`config.mk`:
```
export PLATFORM = ihp-sg13g2
export DESIGN_NAME = spad_arb
export DESIGN_NICKNAME = d
export VERILOG_FILES = /design/src/rtl/spad_pkg.sv /design/src/rtl/rr_arb.sv /design/src/rtl/spad_arb.sv
export SDC_FILE = /design/constraint.sdc
export NUM_CORES = 1
export LEC_CHECK = 0
export BUFFER_PORTS_ARGS = -buffer_cell sg13g2_buf_1
export CAP_MARGIN = 20
export CORE_MARGIN = 20
export CORE_UTILIZATION = 39
export CTS_CLUSTER_SIZE = 6
export DETAILED_ROUTE_END_ITERATION = 10
export PLACE_DENSITY = 0.79
export SYNTH_ARGS = -nofsm -noshare
export SYNTH_HDL_FRONTEND = slang
export SYNTH_HIERARCHICAL = 1
export SYNTH_SLANG_ARGS = --single-unit
```
`constraint.sdc`:
```
create_clock -name clk -period 1.1 [get_ports clk]
set_input_delay 0.22 -clock clk [delete_from_list [all_inputs] [get_ports clk]]
set_output_delay 0.22 -clock clk [all_outputs]
set_load 0.005 [all_outputs]
```
`src/rtl/spad_pkg.sv`:
```
// rtl/spad_pkg.sv - shared widths and round-robin pointer helper for the scratchpad arbiter
package spad_pkg;

    localparam int SPAD_ADDR_WIDTH = 8;
    localparam int SPAD_DATA_WIDTH = 32;

    // Explicit wrap so the requester count need not be a power of two.
    function automatic int rr_next(input int ptr, input int n);
        return (ptr >= n - 1) ? 0 : ptr + 1;
    endfunction

endpackage

```
`src/rtl/rr_arb.sv`:
```
// rtl/rr_arb.sv - combinational round-robin arbiter, search starts at ptr and wraps
module rr_arb
    import spad_pkg::*;
#(
    parameter int N  = 2,
    parameter int PW = (N > 1) ? $clog2(N) : 1
) (
    input  logic [N-1:0]  req,
    input  logic [PW-1:0] ptr,
    output logic [N-1:0]  gnt,
    output logic [PW-1:0] gnt_idx,
    output logic          any_gnt
);

    int            idx;
    logic [PW-1:0] idx_w;

    always_comb begin
        gnt     = '0;
        gnt_idx = '0;
        any_gnt = 1'b0;
        idx     = 0;
        idx_w   = '0;
        for (int k = 0; k < N; k++) begin
            idx = int'(ptr) + k;
            if (idx >= N) begin
                idx = idx - N;
            end
            idx_w = PW'(idx);
            if (!any_gnt && req[idx_w]) begin
                any_gnt     = 1'b1;
                gnt[idx_w]  = 1'b1;
                gnt_idx     = idx_w;
            end
        end
    end

endmodule

```
`src/rtl/spad_arb.sv`:
```
// rtl/spad_arb.sv - shares one scratchpad between requesters with independent write and read round-robin grants
module spad_arb
    import spad_pkg::*;
#(
    parameter int NUM_REQ    = 2,
    parameter int ADDR_WIDTH = SPAD_ADDR_WIDTH,
    parameter int DATA_WIDTH = SPAD_DATA_WIDTH
) (
    input  logic                          clk,
    input  logic                          rst_n,
    input  logic [NUM_REQ-1:0]            req_valid,
    input  logic [NUM_REQ-1:0]            req_we,
    input  logic [NUM_REQ*ADDR_WIDTH-1:0] req_addr,
    input  logic [NUM_REQ*DATA_WIDTH-1:0] req_wdata,
    output logic [NUM_REQ-1:0]            req_ready,
    output logic [NUM_REQ-1:0]            resp_valid,
    output logic [DATA_WIDTH-1:0]         resp_data,
    output logic                          spad_wen,
    output logic [ADDR_WIDTH-1:0]         spad_waddr,
    output logic [DATA_WIDTH-1:0]         spad_wdata,
    output logic [ADDR_WIDTH-1:0]         spad_raddr,
    input  logic [DATA_WIDTH-1:0]         spad_rdata
);

    localparam int PW = (NUM_REQ > 1) ? $clog2(NUM_REQ) : 1;

    logic [PW-1:0]         wr_ptr, rd_ptr, wr_idx, rd_idx;
    logic [NUM_REQ-1:0]    wr_req, rd_req, wr_gnt, rd_gnt;
    logic                  wr_any, rd_any;
    logic [ADDR_WIDTH-1:0] addr_arr  [NUM_REQ];
    logic [DATA_WIDTH-1:0] wdata_arr [NUM_REQ];

    for (genvar i = 0; i < NUM_REQ; i++) begin : g_unpack
        assign addr_arr[i]  = req_addr[i*ADDR_WIDTH +: ADDR_WIDTH];
        assign wdata_arr[i] = req_wdata[i*DATA_WIDTH +: DATA_WIDTH];
    end

    // Requests are masked while reset is held so no grant reaches the scratchpad.
    assign wr_req = req_valid &  req_we & {NUM_REQ{rst_n}};
    assign rd_req = req_valid & ~req_we & {NUM_REQ{rst_n}};

    rr_arb #(.N(NUM_REQ), .PW(PW)) u_wr_arb (
        .req     (wr_req),
        .ptr     (wr_ptr),
        .gnt     (wr_gnt),
        .gnt_idx (wr_idx),
        .any_gnt (wr_any)
    );

    rr_arb #(.N(NUM_REQ), .PW(PW)) u_rd_arb (
        .req     (rd_req),
        .ptr     (rd_ptr),
        .gnt     (rd_gnt),
        .gnt_idx (rd_idx),
        .any_gnt (rd_any)
    );

    assign req_ready  = wr_gnt | rd_gnt;
    assign spad_wen   = wr_any;
    assign spad_waddr = wr_any ? addr_arr[wr_idx]  : '0;
    assign spad_wdata = wr_any ? wdata_arr[wr_idx] : '0;
    assign spad_raddr = rd_any ? addr_arr[rd_idx]  : '0;

    always_ff @(posedge clk or negedge rst_n) begin
        if (!rst_n) begin
            wr_ptr     <= '0;
            rd_ptr     <= '0;
            resp_valid <= '0;
            resp_data  <= '0;
        end else begin
            if (wr_any) begin
                wr_ptr <= PW'(rr_next(int'(wr_idx), NUM_REQ));
            end
            if (rd_any) begin
                rd_ptr     <= PW'(rr_next(int'(rd_idx), NUM_REQ));
                resp_data  <= spad_rdata;
                resp_valid <= rd_gnt;
            end else begin
                resp_valid <= '0;
            end
        end
    end

endmodule

```
`ihp-sg13g2_excerpts/config.mk`:
```
# From ihp-sg13g2/config.mk (excerpt)
# The design's config.mk overrides what is set with ?=.
export DONT_USE_CELLS += \
sg13g2_lgcp_1 \
sg13g2_sighold \
sg13g2_slgcp_1 \
sg13g2_dfrbp_2
export CORE_MARGIN ?= 17.5
export PLACE_DENSITY ?= 0.65
export MIN_ROUTING_LAYER    ?= Metal2
export MAX_ROUTING_LAYER    ?= Metal5
```
`ihp-sg13g2_excerpts/tech.lef`:
```
# From ihp-sg13g2/lef/sg13g2_tech.lef (excerpt)
LAYER Metal2
  TYPE ROUTING ;
  DIRECTION VERTICAL ;
  PITCH 0.48 ;
  WIDTH 0.20 ;
END Metal2
LAYER Metal3
  TYPE ROUTING ;
  DIRECTION HORIZONTAL ;
  PITCH 0.42 ;
  WIDTH 0.20 ;
END Metal3
LAYER Metal4
  TYPE ROUTING ;
  DIRECTION VERTICAL ;
  PITCH 0.48 ;
  WIDTH 0.20 ;
END Metal4
LAYER Metal5
  TYPE ROUTING ;
  DIRECTION HORIZONTAL ;
  PITCH 0.42 ;
  WIDTH 0.20 ;
END Metal5
# From ihp-sg13g2/lef/sg13g2_stdcell.lef (excerpt)
SITE CoreSite
  CLASS CORE ;
  SIZE 0.48 BY 3.78 ;
END CoreSite
```
`ihp-sg13g2_excerpts/setRC.tcl`:
```
# From ihp-sg13g2/setRC.tcl (excerpt)
# kohm/um and pF/um, for estimates until the routed wires are extracted.
set_layer_rc -layer Metal2 -resistance 2.53519E-03 -capacitance 1.69121E-04
set_layer_rc -layer Metal3 -resistance 1.54329E-03 -capacitance 1.82832E-04
set_layer_rc -layer Metal4 -resistance 6.31424E-04 -capacitance 1.66454E-04
set_layer_rc -layer Metal5 -resistance 6.84051E-04 -capacitance 8.57431E-05
set_wire_rc -signal -resistance 2.07259E-03 -capacitance 1.73072E-04
set_wire_rc -clock -resistance 2.48603E-03 -capacitance 1.44812E-04
```
`ihp-sg13g2_excerpts/cells.lib`:
```
/* An excerpt, not the whole library; the values are those that the flow read. Cells: for some kinds
   of gate, the type with the most instances after synthesis of run 1. It also covers part of the
   worst setup path after layout of run 1. Some of that path's arcs have their delay table, with
   only the index points near the path's slews and loads. Everything else is left out. */
/* ihp-sg13g2/lib/sg13g2_stdcell_typ_1p20V_25C.lib */
library (sg13g2_stdcell_typ_1p20V_25C) {
  delay_model : table_lookup;
  capacitive_load_unit (1,pf);
  leakage_power_unit : "1pW";
  time_unit : "1ns";
  voltage_unit : "1V";
  nom_temperature : 25;
  nom_voltage : 1.2;
  operating_conditions (sg13g2_stdcell_typ_1p20V_25C) {
    process : 1;
    temperature : 25;
    voltage : 1.2;
  }
  lu_table_template (TIMING_DELAY_7x7ds1) {
    variable_1 : input_net_transition;
    variable_2 : total_output_net_capacitance;
  }
  cell (sg13g2_and2_1) {
    area : 9.072;
    cell_leakage_power : 137.61;
    pin (X) {
      direction : "output";
      function : "(A*B)";
      timing () {
        related_pin : "A";
        timing_sense : positive_unate;
        timing_type : combinational;
        cell_fall (TIMING_DELAY_7x7ds1) {
          index_1 ("0.0186, 0.0966");
          index_2 ("0.001, 0.0234");
          values ( \
            "0.0563805, 0.112298", \
            "0.0899375, 0.147249" \
          );
        }
      }
    }
    pin (A) {
      direction : "input";
      capacitance : 0.00254256;
    }
    pin (B) {
      direction : "input";
      capacitance : 0.00253612;
    }
  }
  cell (sg13g2_buf_16) {
    area : 45.36;
    cell_leakage_power : 1385.39;
    pin (X) {
      direction : "output";
      function : "A";
    }
    pin (A) {
      direction : "input";
      capacitance : 0.0170499;
    }
  }
  cell (sg13g2_buf_8) {
    area : 23.5872;
    pin (X) {
      direction : "output";
      function : "A";
      timing () {
        related_pin : "A";
        timing_sense : positive_unate;
        timing_type : combinational;
        cell_rise (TIMING_DELAY_7x7ds1) {
          index_1 ("0.0186, 0.0966, 0.174, 0.3294");
          index_2 ("0.001, 0.1872, 0.312");
          values ( \
            "0.0558704, 0.128711, 0.172578", \
            "0.0936785, 0.167695, 0.211413", \
            "0.118276, 0.194256, 0.23788", \
            "0.153844, 0.234287, 0.277558" \
          );
        }
      }
    }
    pin (A) {
      direction : "input";
      capacitance : 0.00856578;
    }
  }
  cell (sg13g2_dfrbpq_1) {
    area : 48.9888;
    cell_leakage_power : 510.516;
    pin (Q) {
      direction : "output";
      function : "IQ";
      timing () {
        related_pin : "CLK";
        timing_sense : non_unate;
        timing_type : rising_edge;
        cell_rise (TIMING_DELAY_7x7ds1) {
          index_1 ("0.0186, 0.0966");
          index_2 ("0.001, 0.0234");
          values ( \
            "0.156312, 0.221556", \
            "0.193883, 0.259702" \
          );
        }
      }
    }
    pin (CLK) {
      direction : "input";
      capacitance : 0.00276968;
    }
    pin (D) {
      direction : "input";
      capacitance : 0.00141962;
    }
    pin (RESET_B) {
      direction : "input";
      capacitance : 0.00508666;
    }
    ff (IQ,IQN) {
      clear : "RESET_B'";
      clocked_on : "CLK";
      next_state : "D";
    }
  }
  cell (sg13g2_mux2_1) {
    area : 18.144;
    cell_leakage_power : 246.339;
    pin (X) {
      direction : "output";
      function : "(!S*A0)+(S*A1)";
    }
    pin (A0) {
      direction : "input";
      capacitance : 0.00278055;
    }
    pin (A1) {
      direction : "input";
      capacitance : 0.00288461;
    }
    pin (S) {
      direction : "input";
      capacitance : 0.00505031;
    }
  }
  cell (sg13g2_nand2b_1) {
    area : 9.072;
    pin (Y) {
      direction : "output";
      function : "!(!A_N*B)";
      timing () {
        related_pin : "A_N";
        timing_sense : positive_unate;
        timing_type : combinational;
        cell_rise (TIMING_DELAY_7x7ds1) {
          index_1 ("0.0186, 0.0966, 0.174");
          index_2 ("0.001, 0.0234");
          values ( \
            "0.0520899, 0.117563", \
            "0.0854411, 0.151485", \
            "0.106475, 0.173123" \
          );
        }
      }
    }
    pin (A_N) {
      direction : "input";
      capacitance : 0.00224218;
    }
    pin (B) {
      direction : "input";
      capacitance : 0.00302537;
    }
  }
  cell (sg13g2_or2_1) {
    area : 9.072;
    cell_leakage_power : 114.895;
    pin (X) {
      direction : "output";
      function : "(A+B)";
    }
    pin (A) {
      direction : "input";
      capacitance : 0.00246875;
    }
    pin (B) {
      direction : "input";
      capacitance : 0.00229712;
    }
  }
}
```
# == Cells and area after synthesis of run 1, for the excerpt's cell types ==
# synth_cells_by_type
cell_type,count,total_area_um2
mux2_1,81,1469.7
and2_1,52,471.7
dfrbpq_1,36,1763.6
buf_16,5,226.8
buf_8,4,94.3
or2_1,4,36.3
nand2b_1,2,18.1
types not in the excerpt (9),22,192.3
total,206,4272.9

# == Slew, load and delay along the final worst setup path of run 1 ==
# Extracted parasitics: loads include the wires, and delays are computed at the effective capacitance, not at the whole load.
# layout_path_start
kind,reg-to-output
launch_clk_at_ns,0.2164
# layout_arcs
cell_type,arc,edges,input_wire_delay_ns,in_slew_ns,load_cap_pF,arc_delay_ns
dfrbpq_1,CLK -> Q,rise -> rise,0.0000,0.0386,0.0075,0.1849
nand2b_1,A_N -> Y,rise -> rise,0.0001,0.0406,0.0047,0.0723
and2_2,B -> X,rise -> rise,0.0000,0.0360,0.0460,0.1695
buf_8,A -> X,rise -> rise,0.0015,0.1078,0.0405,0.1129
buf_8,A -> X,rise -> rise,0.0004,0.0360,0.0159,0.0701
mux2_2,S -> X,rise -> fall,0.0002,0.0221,0.0086,0.1745
and2_1,A -> X,fall -> fall,0.0001,0.0442,0.0045,0.0762
buf_2,A -> X,fall -> fall,0.0000,0.0248,0.0132,0.0802
# layout_path_end
t_arrival_ns,1.1598
required_ns,0.8800
setup_slack_ns,-0.2798

==> impl_metrics.env, run 1 <==
export IMPL_cts_tree="done"
export IMPL_synth_common_cells="81 x mux2_1, 52 x and2_1, 36 x dfrbpq_1"
export IMPL_grt_pass1_vias=2371
export IMPL_hold_violations=0
export IMPL_synth_fp_nets=324
export IMPL_overflow=0
export IMPL_yosysTopAreaCell="dfrbpq_1"
export IMPL_crit_required_ns=0.88
export IMPL_path_buf_inv=3
export IMPL_drtPass1Iterations=4
export IMPL_worstPathArrival_ns=1.16
export IMPL_worstSetupPathType="flip-flop to output pin"
export IMPL_worst_pin_slew_ns=0.224
export IMPL_initial_core_util_pct=41.7
export IMPL_die_w_um=145
export IMPL_final_cell_area_um2=6630
export IMPL_vias_per_cell=4.94
export IMPL_clockBufferDepth=2
export IMPL_dp_hpwl_um=11400
export IMPL_placed_cell_area_um2=5970
export IMPL_drive_above_1_share_pct=22.4
export IMPL_whs_ns=0.188
export IMPL_p_seq_share_pct=58.7
export IMPL_p_int_mw=2.87
export IMPL_ys_seq_area_share_pct=41.3
export IMPL_synth_area_leaders="dfrbpq_1 41%, mux2_1 34%, and2_1 11%"
export IMPL_fin_total_pwr_mw=3.55
export IMPL_rsz0062_at_grt="true"
export IMPL_synth_top_cell_area_share_pct=41.3
export IMPL_avgSynthCellArea_um2=20.7
export IMPL_combPwrFrac_pct=24.3
export IMPL_vias=2272
export IMPL_fin_nets=576
export IMPL_synth_distinct_cells=16
export IMPL_wl_per_cell_um=29.1
export IMPL_fillers=502
export IMPL_fmax_mhz=725
export IMPL_num_rows=26
export IMPL_ant_nets=0
export IMPL_finalMaxSlewViolations=0
export IMPL_grt_first_pass_wirelength_um=18900
export IMPL_setup_viol=49
export IMPL_slew_headroom_pct=91.1
export IMPL_cp_max_fo=6
export IMPL_grt_util_all_layers_pct=8.35
export IMPL_wl_um=13400
export IMPL_syn_area_um2=4270
export IMPL_die_area_um2=20900
export IMPL_h_tree_depth=3
export IMPL_cpMaxStageDelayCell="dfrbpq_1"
export IMPL_ioPinCount=203
export IMPL_num_tap_cells=0
export IMPL_yosys_warnings=5
export IMPL_hold_path_class="input port to flip-flop"
export IMPL_slowest_delay_ns=0.18
export IMPL_period_needed_ns=1.38
export IMPL_drv_fanout=0
export IMPL_drtIter0Drc=95
export IMPL_clkPwrFrac_pct=16.9
export IMPL_yosysMostFrequentCell="mux2_1"
export IMPL_place_congestion=0.660
export IMPL_status="finished with violations"
export IMPL_power_per_cell_area_nw_per_um2=534
export IMPL_holdBufCountCts=0
export IMPL_die_y_um=145
export IMPL_setup_ws_ns=-0.280
export IMPL_p_sw_uw=678
export IMPL_diodes=0
export IMPL_path_clk_slew_ns=0.04
export IMPL_power_leakage_nw=289
export IMPL_cts_sinks=36
export IMPL_syn_inst=206
export IMPL_failed_checks="negative setup slack"
export IMPL_crit_chain="nand2b_1, and2_2, buf_8, buf_8, mux2_2, and2_1, buf_2"
export IMPL_dpl_cell_count=440
export IMPL_cp_top_family="simple AND/OR/NAND/NOR gates"
export IMPL_maxCapViolCount=0
export IMPL_finalClockSkew_ns=0.0000430
export IMPL_critPathLaunchType="flip-flop"
export IMPL_instances_no_fill=460
export IMPL_clk_latency_ns=0.22
export IMPL_core_area_um2=10200
export IMPL_peakVddDrop_uv=10600
export IMPL_io_buffers=202
export IMPL_endpoint_kind="output pin"
export IMPL_cts_inserted_buffers=9
export IMPL_synth_seq_cells=36
export IMPL_root_buffer="buf_4"
export IMPL_cp_common_cell="buf_8"
export IMPL_antenna_found_initial=0
export IMPL_period_share_pct=125
export IMPL_p_sw_share_pct=19.1
export IMPL_grt_max_degree=9
export IMPL_syn2layout_area_growth_pct=55.2
export IMPL_synth_main_ff_cell="dfrbpq_1"
export IMPL_drt_drc_violations_left=0
==> cell type report <==
cell class,count,area [µm²],share of cell area (%)
Sequential cell,36,1770,26.6
Multi-Input combinational cell,148,2110,31.8
Timing Repair Buffer,259,2580,38.9
Clock buffer,9,131,1.97
Inverter,4,21.8,0.328
Clock inverter,4,21.8,0.328
==> cells in the final DEF (no fill, tap or decap) <==
cell type	Yosys	final
a21oi_1	2	1
a21oi_2	0	1
and2_1	52	50
and2_2	0	2
and3_1	2	2
buf_1	5	174
buf_16	5	6
buf_2	3	55
buf_4	1	11
buf_8	4	22
dfrbpq_1	36	35
dfrbpq_2	0	1
inv_1	4	8
mux2_1	81	81
mux2_2	1	1
nand2_2	0	2
nand2b_1	2	2
nor2_2	0	2
or2_1	4	4
==> worst reg2reg max path, delay by kind of cell, from the launching register on <==
family	cells	stage delay, ns
buffers and inverters	3	0.18
DFF	1	0.19
muxes	1	0.10
and+or+nand+nor	2	0.18
==> timing repair <==
action | 4_1_cts | 5_1_grt
resized for setup | 78 | 15
setup buffers | 3 | 5
pin swaps | 34 | 8
endpoints found under the setup margin | 51 | 51
==> registers in the layout, indices dropped and copies added (netlist names) <==
| name | cells |
|---|---|
| resp_data | 32 |
| resp_valid | 2 |
| rd_ptr | 1 |
| wr_ptr | 1 |
==> routing by layer <==
layer   GRT usage, %  wire length (µm)  vias to the layer above
Metal4             0               117                        4
Metal3          13.7              6300                       42
Metal1             -                 -                     1233
Metal2          20.4              6920                      993
Metal5             0                78                        -
==> power by group through the flow <==
stage          sequential (mW)  combinational (mW)  clock [mW]
2_1_floorplan             2.10               0.378           0
3_3_place_gp              2.09               0.754           0
3_5_place_dp              2.10               0.774           0
4_1_cts                   2.08               0.852       0.617
5_1_grt                   2.10               0.930       0.672
6_report                  2.08               0.862       0.600
==> through the flow <==
step | util (%) | worst slack [ns] | TNS, ns
floorplan | - | -0.0000425 | -0.00127
global route | 64.8 | -0.347 | -14.35
detailed placement | 58.3 | -0.265 | -16.55
CTS | 63.8 | -0.269 | -11.00
global placement | 58.3 | -0.209 | -13.06
finish | 64.8 | -0.280 | -11.28
==> logic make-up (layout without fill, tap and decap cells) <==
| family | after synthesis | count (layout) | synth area share, % |
|---|---|---|---|
| AOI/OAI and AO/OA | 2 | 2 | 0.425 |
| buffers and inverters | 22 | 276 | 9.85 |
| DFF | 36 | 36 | 41.3 |
| and+or+nand+nor | 64 | 64 | 13.6 |
| muxes | 82 | 82 | 34.9 |
==> path summary, 6_finish.rpt <==
kind	start	end	slack, ns	depth (start not counted)
max	wr_ptr	spad_wdata[18]	-0.28	7
min	spad_rdata[30]	resp_data[30]	0.19	2
max reg2reg	rd_ptr	rd_ptr	0.33	6
min reg2reg	resp_data[8]	resp_data[8]	0.32	1
max in group asynchronous	rst_n	resp_data[20]	0.25	5
min in group asynchronous	rst_n	rd_ptr	0.31	3
(Power assumes the default switching activity.)
==> inputs of run 2 (changes only) <==
--- a/config.mk
+++ b/config.mk
@@ -12,6 +12,7 @@
 export CTS_CLUSTER_SIZE = 6
 export DETAILED_ROUTE_END_ITERATION = 10
 export PLACE_DENSITY = 0.79
+export RECOVER_POWER = 50
 export SYNTH_ARGS = -nofsm -noshare
 export SYNTH_HDL_FRONTEND = slang
 export SYNTH_HIERARCHICAL = 1
==> run 2 against run 1 <==
Sequential power hardly changed. Global-route usage stayed put. Combinational power barely moved. The flow still finishes with violations (negative setup slack). Clock power barely moved. Largest power group unchanged. Critical path type unchanged. Largest cell class unchanged. Register-to-register slack about the same.
==> impl_metrics.env, run 2 (same netlist as run 1, synthesis figures left out) <==
export IMPL_setup_ws_ns=-0.280
export IMPL_power_leakage_nw=289
export IMPL_ant_nets=0
export IMPL_root_buffer="buf_4"
export IMPL_worstPathArrival_ns=1.16
export IMPL_critPathLaunchType="flip-flop"
export IMPL_path_clk_slew_ns=0.04
export IMPL_num_tap_cells=0
export IMPL_cp_top_family="simple AND/OR/NAND/NOR gates"
export IMPL_hold_violations=0
export IMPL_clkPwrFrac_pct=16.9
export IMPL_worst_pin_slew_ns=0.224
export IMPL_power_per_cell_area_nw_per_um2=534
export IMPL_die_area_um2=20900
export IMPL_endpoint_kind="output pin"
export IMPL_initial_core_util_pct=41.7
export IMPL_failed_checks="negative setup slack"
export IMPL_period_needed_ns=1.38
export IMPL_h_tree_depth=3
export IMPL_reg2reg_slack_ns=0.33
export IMPL_fillers=503
export IMPL_grt_util_all_layers_pct=8.35
export IMPL_instances_no_fill=460
export IMPL_largest_register="resp_data"
export IMPL_cp_common_cell="buf_8"
export IMPL_combPwrFrac_pct=24.3
export IMPL_grt_max_degree=9
export IMPL_finalClockSkew_ns=0.0000429
export IMPL_slew_headroom_pct=91.1
export IMPL_peakVddDrop_uv=10500
export IMPL_cts_sinks=36
export IMPL_drt_drc_violations_left=0
export IMPL_worstSetupPathType="flip-flop to output pin"
export IMPL_fin_nets=576
export IMPL_setup_viol=49
export IMPL_dp_slack_ns=-0.265
export IMPL_crit_required_ns=0.88
export IMPL_cts_inserted_buffers=9
export IMPL_drtPass1Iterations=4
export IMPL_layout_common_cells="174 x buf_1, 81 x mux2_1, 55 x buf_2"
export IMPL_dp_hpwl_um=11400
export IMPL_p_sw_uw=678
export IMPL_period_share_pct=125
export IMPL_setup_tns_final_ns=-11.28
export IMPL_status="finished with violations"
export IMPL_vias=2272
export IMPL_grt_pass1_vias=2371
export IMPL_vias_per_cell=4.94
export IMPL_cts_tree="done"
export IMPL_dpl_cell_count=440
export IMPL_hold_path_class="input port to flip-flop"
export IMPL_rsz0062_at_grt="true"
export IMPL_largest_register_ffs=32
export IMPL_place_congestion=0.660
export IMPL_die_w_um=145
export IMPL_crit_chain="nand2b_1, and2_2, buf_8, buf_8, mux2_2, and2_1, buf_2"
export IMPL_drv_fanout=0
export IMPL_drtIter0Drc=95
export IMPL_io_buffers=202
export IMPL_core_area_um2=10200
export IMPL_clk_latency_ns=0.22
export IMPL_holdBufCountCts=0
export IMPL_drive_above_1_share_pct=22.2
export IMPL_cp_max_fo=6
export IMPL_finalMaxSlewViolations=0
export IMPL_grt_first_pass_wirelength_um=18900
export IMPL_path_buf_inv=3
export IMPL_num_rows=26
export IMPL_maxCapViolCount=0
export IMPL_antenna_found_initial=0
export IMPL_syn2layout_area_growth_pct=55.2
export IMPL_fmax_mhz=725
export IMPL_wl_um=13400
export IMPL_p_int_mw=2.87
export IMPL_top_regs="resp_data: 32 flops, resp_valid: 2 flops"
export IMPL_diodes=0
export IMPL_overflow=0
export IMPL_final_common_cell="buf_1"
export IMPL_die_y_um=145
export IMPL_cpMaxStageDelayCell="dfrbpq_1"
export IMPL_p_sw_share_pct=19.1
export IMPL_ioPinCount=203
export IMPL_p_seq_share_pct=58.7
export IMPL_wl_per_cell_um=29.1
export IMPL_clockBufferDepth=2
export IMPL_slowest_delay_ns=0.18
## run 2: layout make-up
| class | count | area (µm²) | share of cell area, % |
|---|---|---|---|
| repair buffers | 259 | 2580 | 38.9 |
| multi-input cells | 148 | 2110 | 31.8 |
| clock buffers | 9 | 131 | 1.97 |
| flip-flops and latches | 36 | 1760 | 26.6 |
| inverters | 4 | 21.8 | 0.328 |
| clock inverters | 4 | 21.8 | 0.328 |
## run 2: metal layers
metal | wire, µm | GRT usage [%] | vias to the layer above
Metal5 | 78 | 0 | -
Metal2 | 6910 | 20.4 | 993
Metal4 | 117 | 0 | 4
Metal3 | 6300 | 13.7 | 42
Metal1 | - | - | 1233
## run 2: worst register-to-register path, delay by kind of cell (launching register included)
family | cells | stage delay (ns)
and+or+nand+nor | 2 | 0.18
DFF | 1 | 0.19
muxes | 1 | 0.10
buffers and inverters | 3 | 0.18
## run 2: path summary, 6_finish.rpt
path / start / endpoint / depth (start not counted)
setup reg to reg: rd_ptr / rd_ptr / 6
hold / removal: spad_rdata[30] / resp_data[30] / 2
setup / recovery: wr_ptr / spad_wdata[18] / 7
hold reg to reg: resp_data[8] / resp_data[8] / 1
max in group asynchronous: rst_n / resp_data[20] / 5
min in group asynchronous: rst_n / rd_ptr / 3
## run 2: power by group through the flow
| stage | clock network [mW] | logic (mW) | registers (mW) |
|---|---|---|---|
| 5_1_grt | 0.672 | 0.930 | 2.10 |
| 2_1_floorplan | 0 | 0.378 | 2.10 |
| 3_5_place_dp | 0 | 0.774 | 2.10 |
| 6_report | 0.600 | 0.862 | 2.08 |
| 3_3_place_gp | 0 | 0.754 | 2.09 |
| 4_1_cts | 0.617 | 0.852 | 2.08 |
## run 2: per-stage QoR
stage	hold WS, ns	instance area [µm²]	power [mW]	utilization, %
after floorplan	0.307	4270	2.48	-
after global placement	0.306	5970	2.84	58.3
after detailed placement	0.309	5970	2.87	58.3
after CTS	0.183	6540	3.55	63.8
after global routing	0.171	6630	3.70	64.8
final	0.188	6630	3.54	64.8
## run 2: timing repair
item,in CTS,in global routing
pin swaps,34,8
setup buffers,3,5
hold endpoints to repair,0,0
resized for setup,78,15
setup endpoints to repair,51,51
gates cloned,0,0
==> inputs of run 3 (changes only) <==
==> constraint.sdc (replaced) <==
create_clock -name clk -period 1.1 [get_ports clk]
set_input_delay 0.055 -clock clk [delete_from_list [all_inputs] [get_ports clk]]
set_output_delay 0.055 -clock clk [all_outputs]
set_load 0.005 [all_outputs]
==> run 3 against run 2 <==
The flow still finishes with violations (negative setup slack). Die area did not move. Global-route usage fell by 0.51 points. First-iteration DRC count rose by 7.4%. Via count fell by 4.4%. Sequential power barely moved. Clock skew barely moved. Sequential share of layout area rose by 1.5 points. Clock power fell by 0.8%. Worst hold slack got worse by 0.17 ns. Worst setup slack improved by 0.22 ns. Core utilization fell by 3.4 points. Critical endpoint is now spad_wdata[19].
==> impl_metrics.env, run 3 (same netlist as run 1, synthesis figures left out) <==
export IMPL_antenna_found_initial=0
export IMPL_peakVddDrop_uv=4350
export IMPL_multi_input_area_um2=2090
export IMPL_hold_path_class="input port to flip-flop"
export IMPL_wl_metal3_um=6260
export IMPL_grt_pass1_vias=2384
export IMPL_wl_metal2_um=6120
export IMPL_fin_nets=559
export IMPL_fillers=506
export IMPL_wl_per_cell_um=28.1
export IMPL_final_util_pct=61.4
export IMPL_drtIter0Drc=102
export IMPL_crit_required_ns=1.04
export IMPL_layout_common_cells="172 x buf_1, 81 x mux2_1, 50 x and2_1, 50 x buf_2, 34 x dfrbpq_1"
export IMPL_die_w_um=145
export IMPL_fmax_mhz=860
export IMPL_setup_ws_ns=-0.0630
export IMPL_final_common_cell="buf_1"
export IMPL_p_sw_share_pct=18.6
export IMPL_finalMaxSlewViolations=0
export IMPL_period_share_pct=106
export IMPL_dp_hpwl_um=10800
export IMPL_drive_above_1_share_pct=18.7
export IMPL_root_buffer="buf_4"
export IMPL_rsz0062_at_grt="true"
export IMPL_power_per_cell_area_nw_per_um2=552
export IMPL_status="finished with violations"
export IMPL_io_buffers=202
export IMPL_largest_register_ffs=32
export IMPL_vias=2173
export IMPL_maxCapViolCount=0
export IMPL_top_regs="resp_data: 32 flops, resp_valid: 2 flops"
export IMPL_route_metal4_wl_um=55
export IMPL_num_rows=26
export IMPL_failed_checks="negative setup slack"
export IMPL_worstPathArrival_ns=1.11
export IMPL_combPwrFrac_pct=22.9
export IMPL_final_cell_area_um2=6290
export IMPL_h_tree_depth=3
export IMPL_drtPass1Iterations=4
export IMPL_fin_total_pwr_mw=3.47
export IMPL_p_seq_share_pct=59.9
export IMPL_p_int_mw=2.83
export IMPL_ioPinCount=203
export IMPL_finalClockSkew_ns=0.0000395
export IMPL_worstSetupPathType="flip-flop to output pin"
export IMPL_clkPwrFrac_pct=17.1
export IMPL_wl_um=12400
export IMPL_endpoint_kind="output pin"
export IMPL_power_leakage_nw=304
export IMPL_grt_max_degree=9
export IMPL_clockBufferDepth=2
export IMPL_p_sw_uw=648
export IMPL_diodes=0
export IMPL_cts_inserted_buffers=9
export IMPL_syn2layout_area_growth_pct=47.1
export IMPL_overflow=0
export IMPL_drt_drc_violations_left=0
export IMPL_clk_latency_ns=0.22
export IMPL_drv_fanout=0
export IMPL_ant_nets=0
export IMPL_slew_headroom_pct=91.1
export IMPL_grt_util_all_layers_pct=7.84
export IMPL_grt_first_pass_wirelength_um=18000
export IMPL_place_congestion=0.648
export IMPL_largest_register="resp_data"
export IMPL_hold_violations=0
export IMPL_path_clk_slew_ns=0.04
export IMPL_regArea_um2=1770
export IMPL_die_y_um=145
export IMPL_worst_pin_slew_ns=0.224
export IMPL_cts_sinks=36
export IMPL_initial_core_util_pct=41.7
export IMPL_core_area_um2=10200
export IMPL_placed_cell_area_um2=5860
export IMPL_setup_viol=39
export IMPL_num_tap_cells=0
export IMPL_period_needed_ns=1.16
export IMPL_cts_tree="done"
export IMPL_die_area_um2=20900
export IMPL_cp_max_fo=8
export IMPL_vias_per_cell=4.91
export IMPL_critPathLaunchType="flip-flop"
export IMPL_dp_slack_ns=0.0237
run 3: cell type report:
| type | instances | share of cell area, % |
|---|---|---|
| flip-flops and latches | 36 | 28.1 |
| inverters | 4 | 0.346 |
| multi-input cells | 148 | 33.3 |
| clock inverters | 4 | 0.346 |
| repair buffers | 242 | 35.8 |
| clock buffers | 9 | 2.08 |
run 3: power by group through the flow:
stage,clock network [mW],logic (mW),registers (mW)
global placement,0,0.743,2.09
floorplan,0,0.378,2.10
finish,0.595,0.796,2.08
detailed placement,0,0.755,2.10
CTS,0.615,0.795,2.08
global route,0.673,0.866,2.10
run 3: worst max-delay path: stages (launching register included):
cell      delay (ns)
dfrbpq_2        0.19
nand2b_1        0.07
and2_2          0.13
buf_16          0.10
buf_8           0.08
mux2_1          0.17
and2_1          0.09
buf_2           0.08
run 3: layer usage:
metal / up-vias / global-route usage, % / share of wire [%]
Metal1: 1196 / - / -
Metal2: 957 / 18.2 / 49
Metal3: 20 / 13.6 / 50
Metal4: 0 / 0 / 0.44
Metal5: - / 0 / 0
run 3: per-stage QoR:
step | instances | hold WS (ns) | setup TNS (ns)
6_report | 443 | 0.0204 | -1.23
5_1_grt | 443 | 0.00143 | -4.03
4_1_cts | 439 | 0.0125 | -1.77
3_5_place_dp | 423 | 0.248 | 0
3_3_place_gp | 423 | 0.244 | 0
2_1_floorplan | 206 | 0.152 | 0
run 3: final timing paths:
path / from / to / slack [ns] / cells past startpoint
max in group asynchronous: rst_n / resp_data[18] / 0.40 / 4
max reg2reg: wr_ptr / wr_ptr / 0.30 / 6
min reg2reg: resp_data[18] / resp_data[18] / 0.32 / 1
max: wr_ptr / spad_wdata[19] / -0.06 / 7
min in group asynchronous: rst_n / wr_ptr / 0.09 / 1
min: spad_rdata[4] / resp_data[4] / 0.02 / 2
run 3: repair_timing:
action | 4_1_cts | 5_1_grt
resized for setup | 41 | 17
endpoints found under the setup margin | 48 | 48
pin swaps | 16 | 14
setup buffers | 3 | 3
endpoints found under the hold margin | 0 | 1
hold buffers | 0 | 1
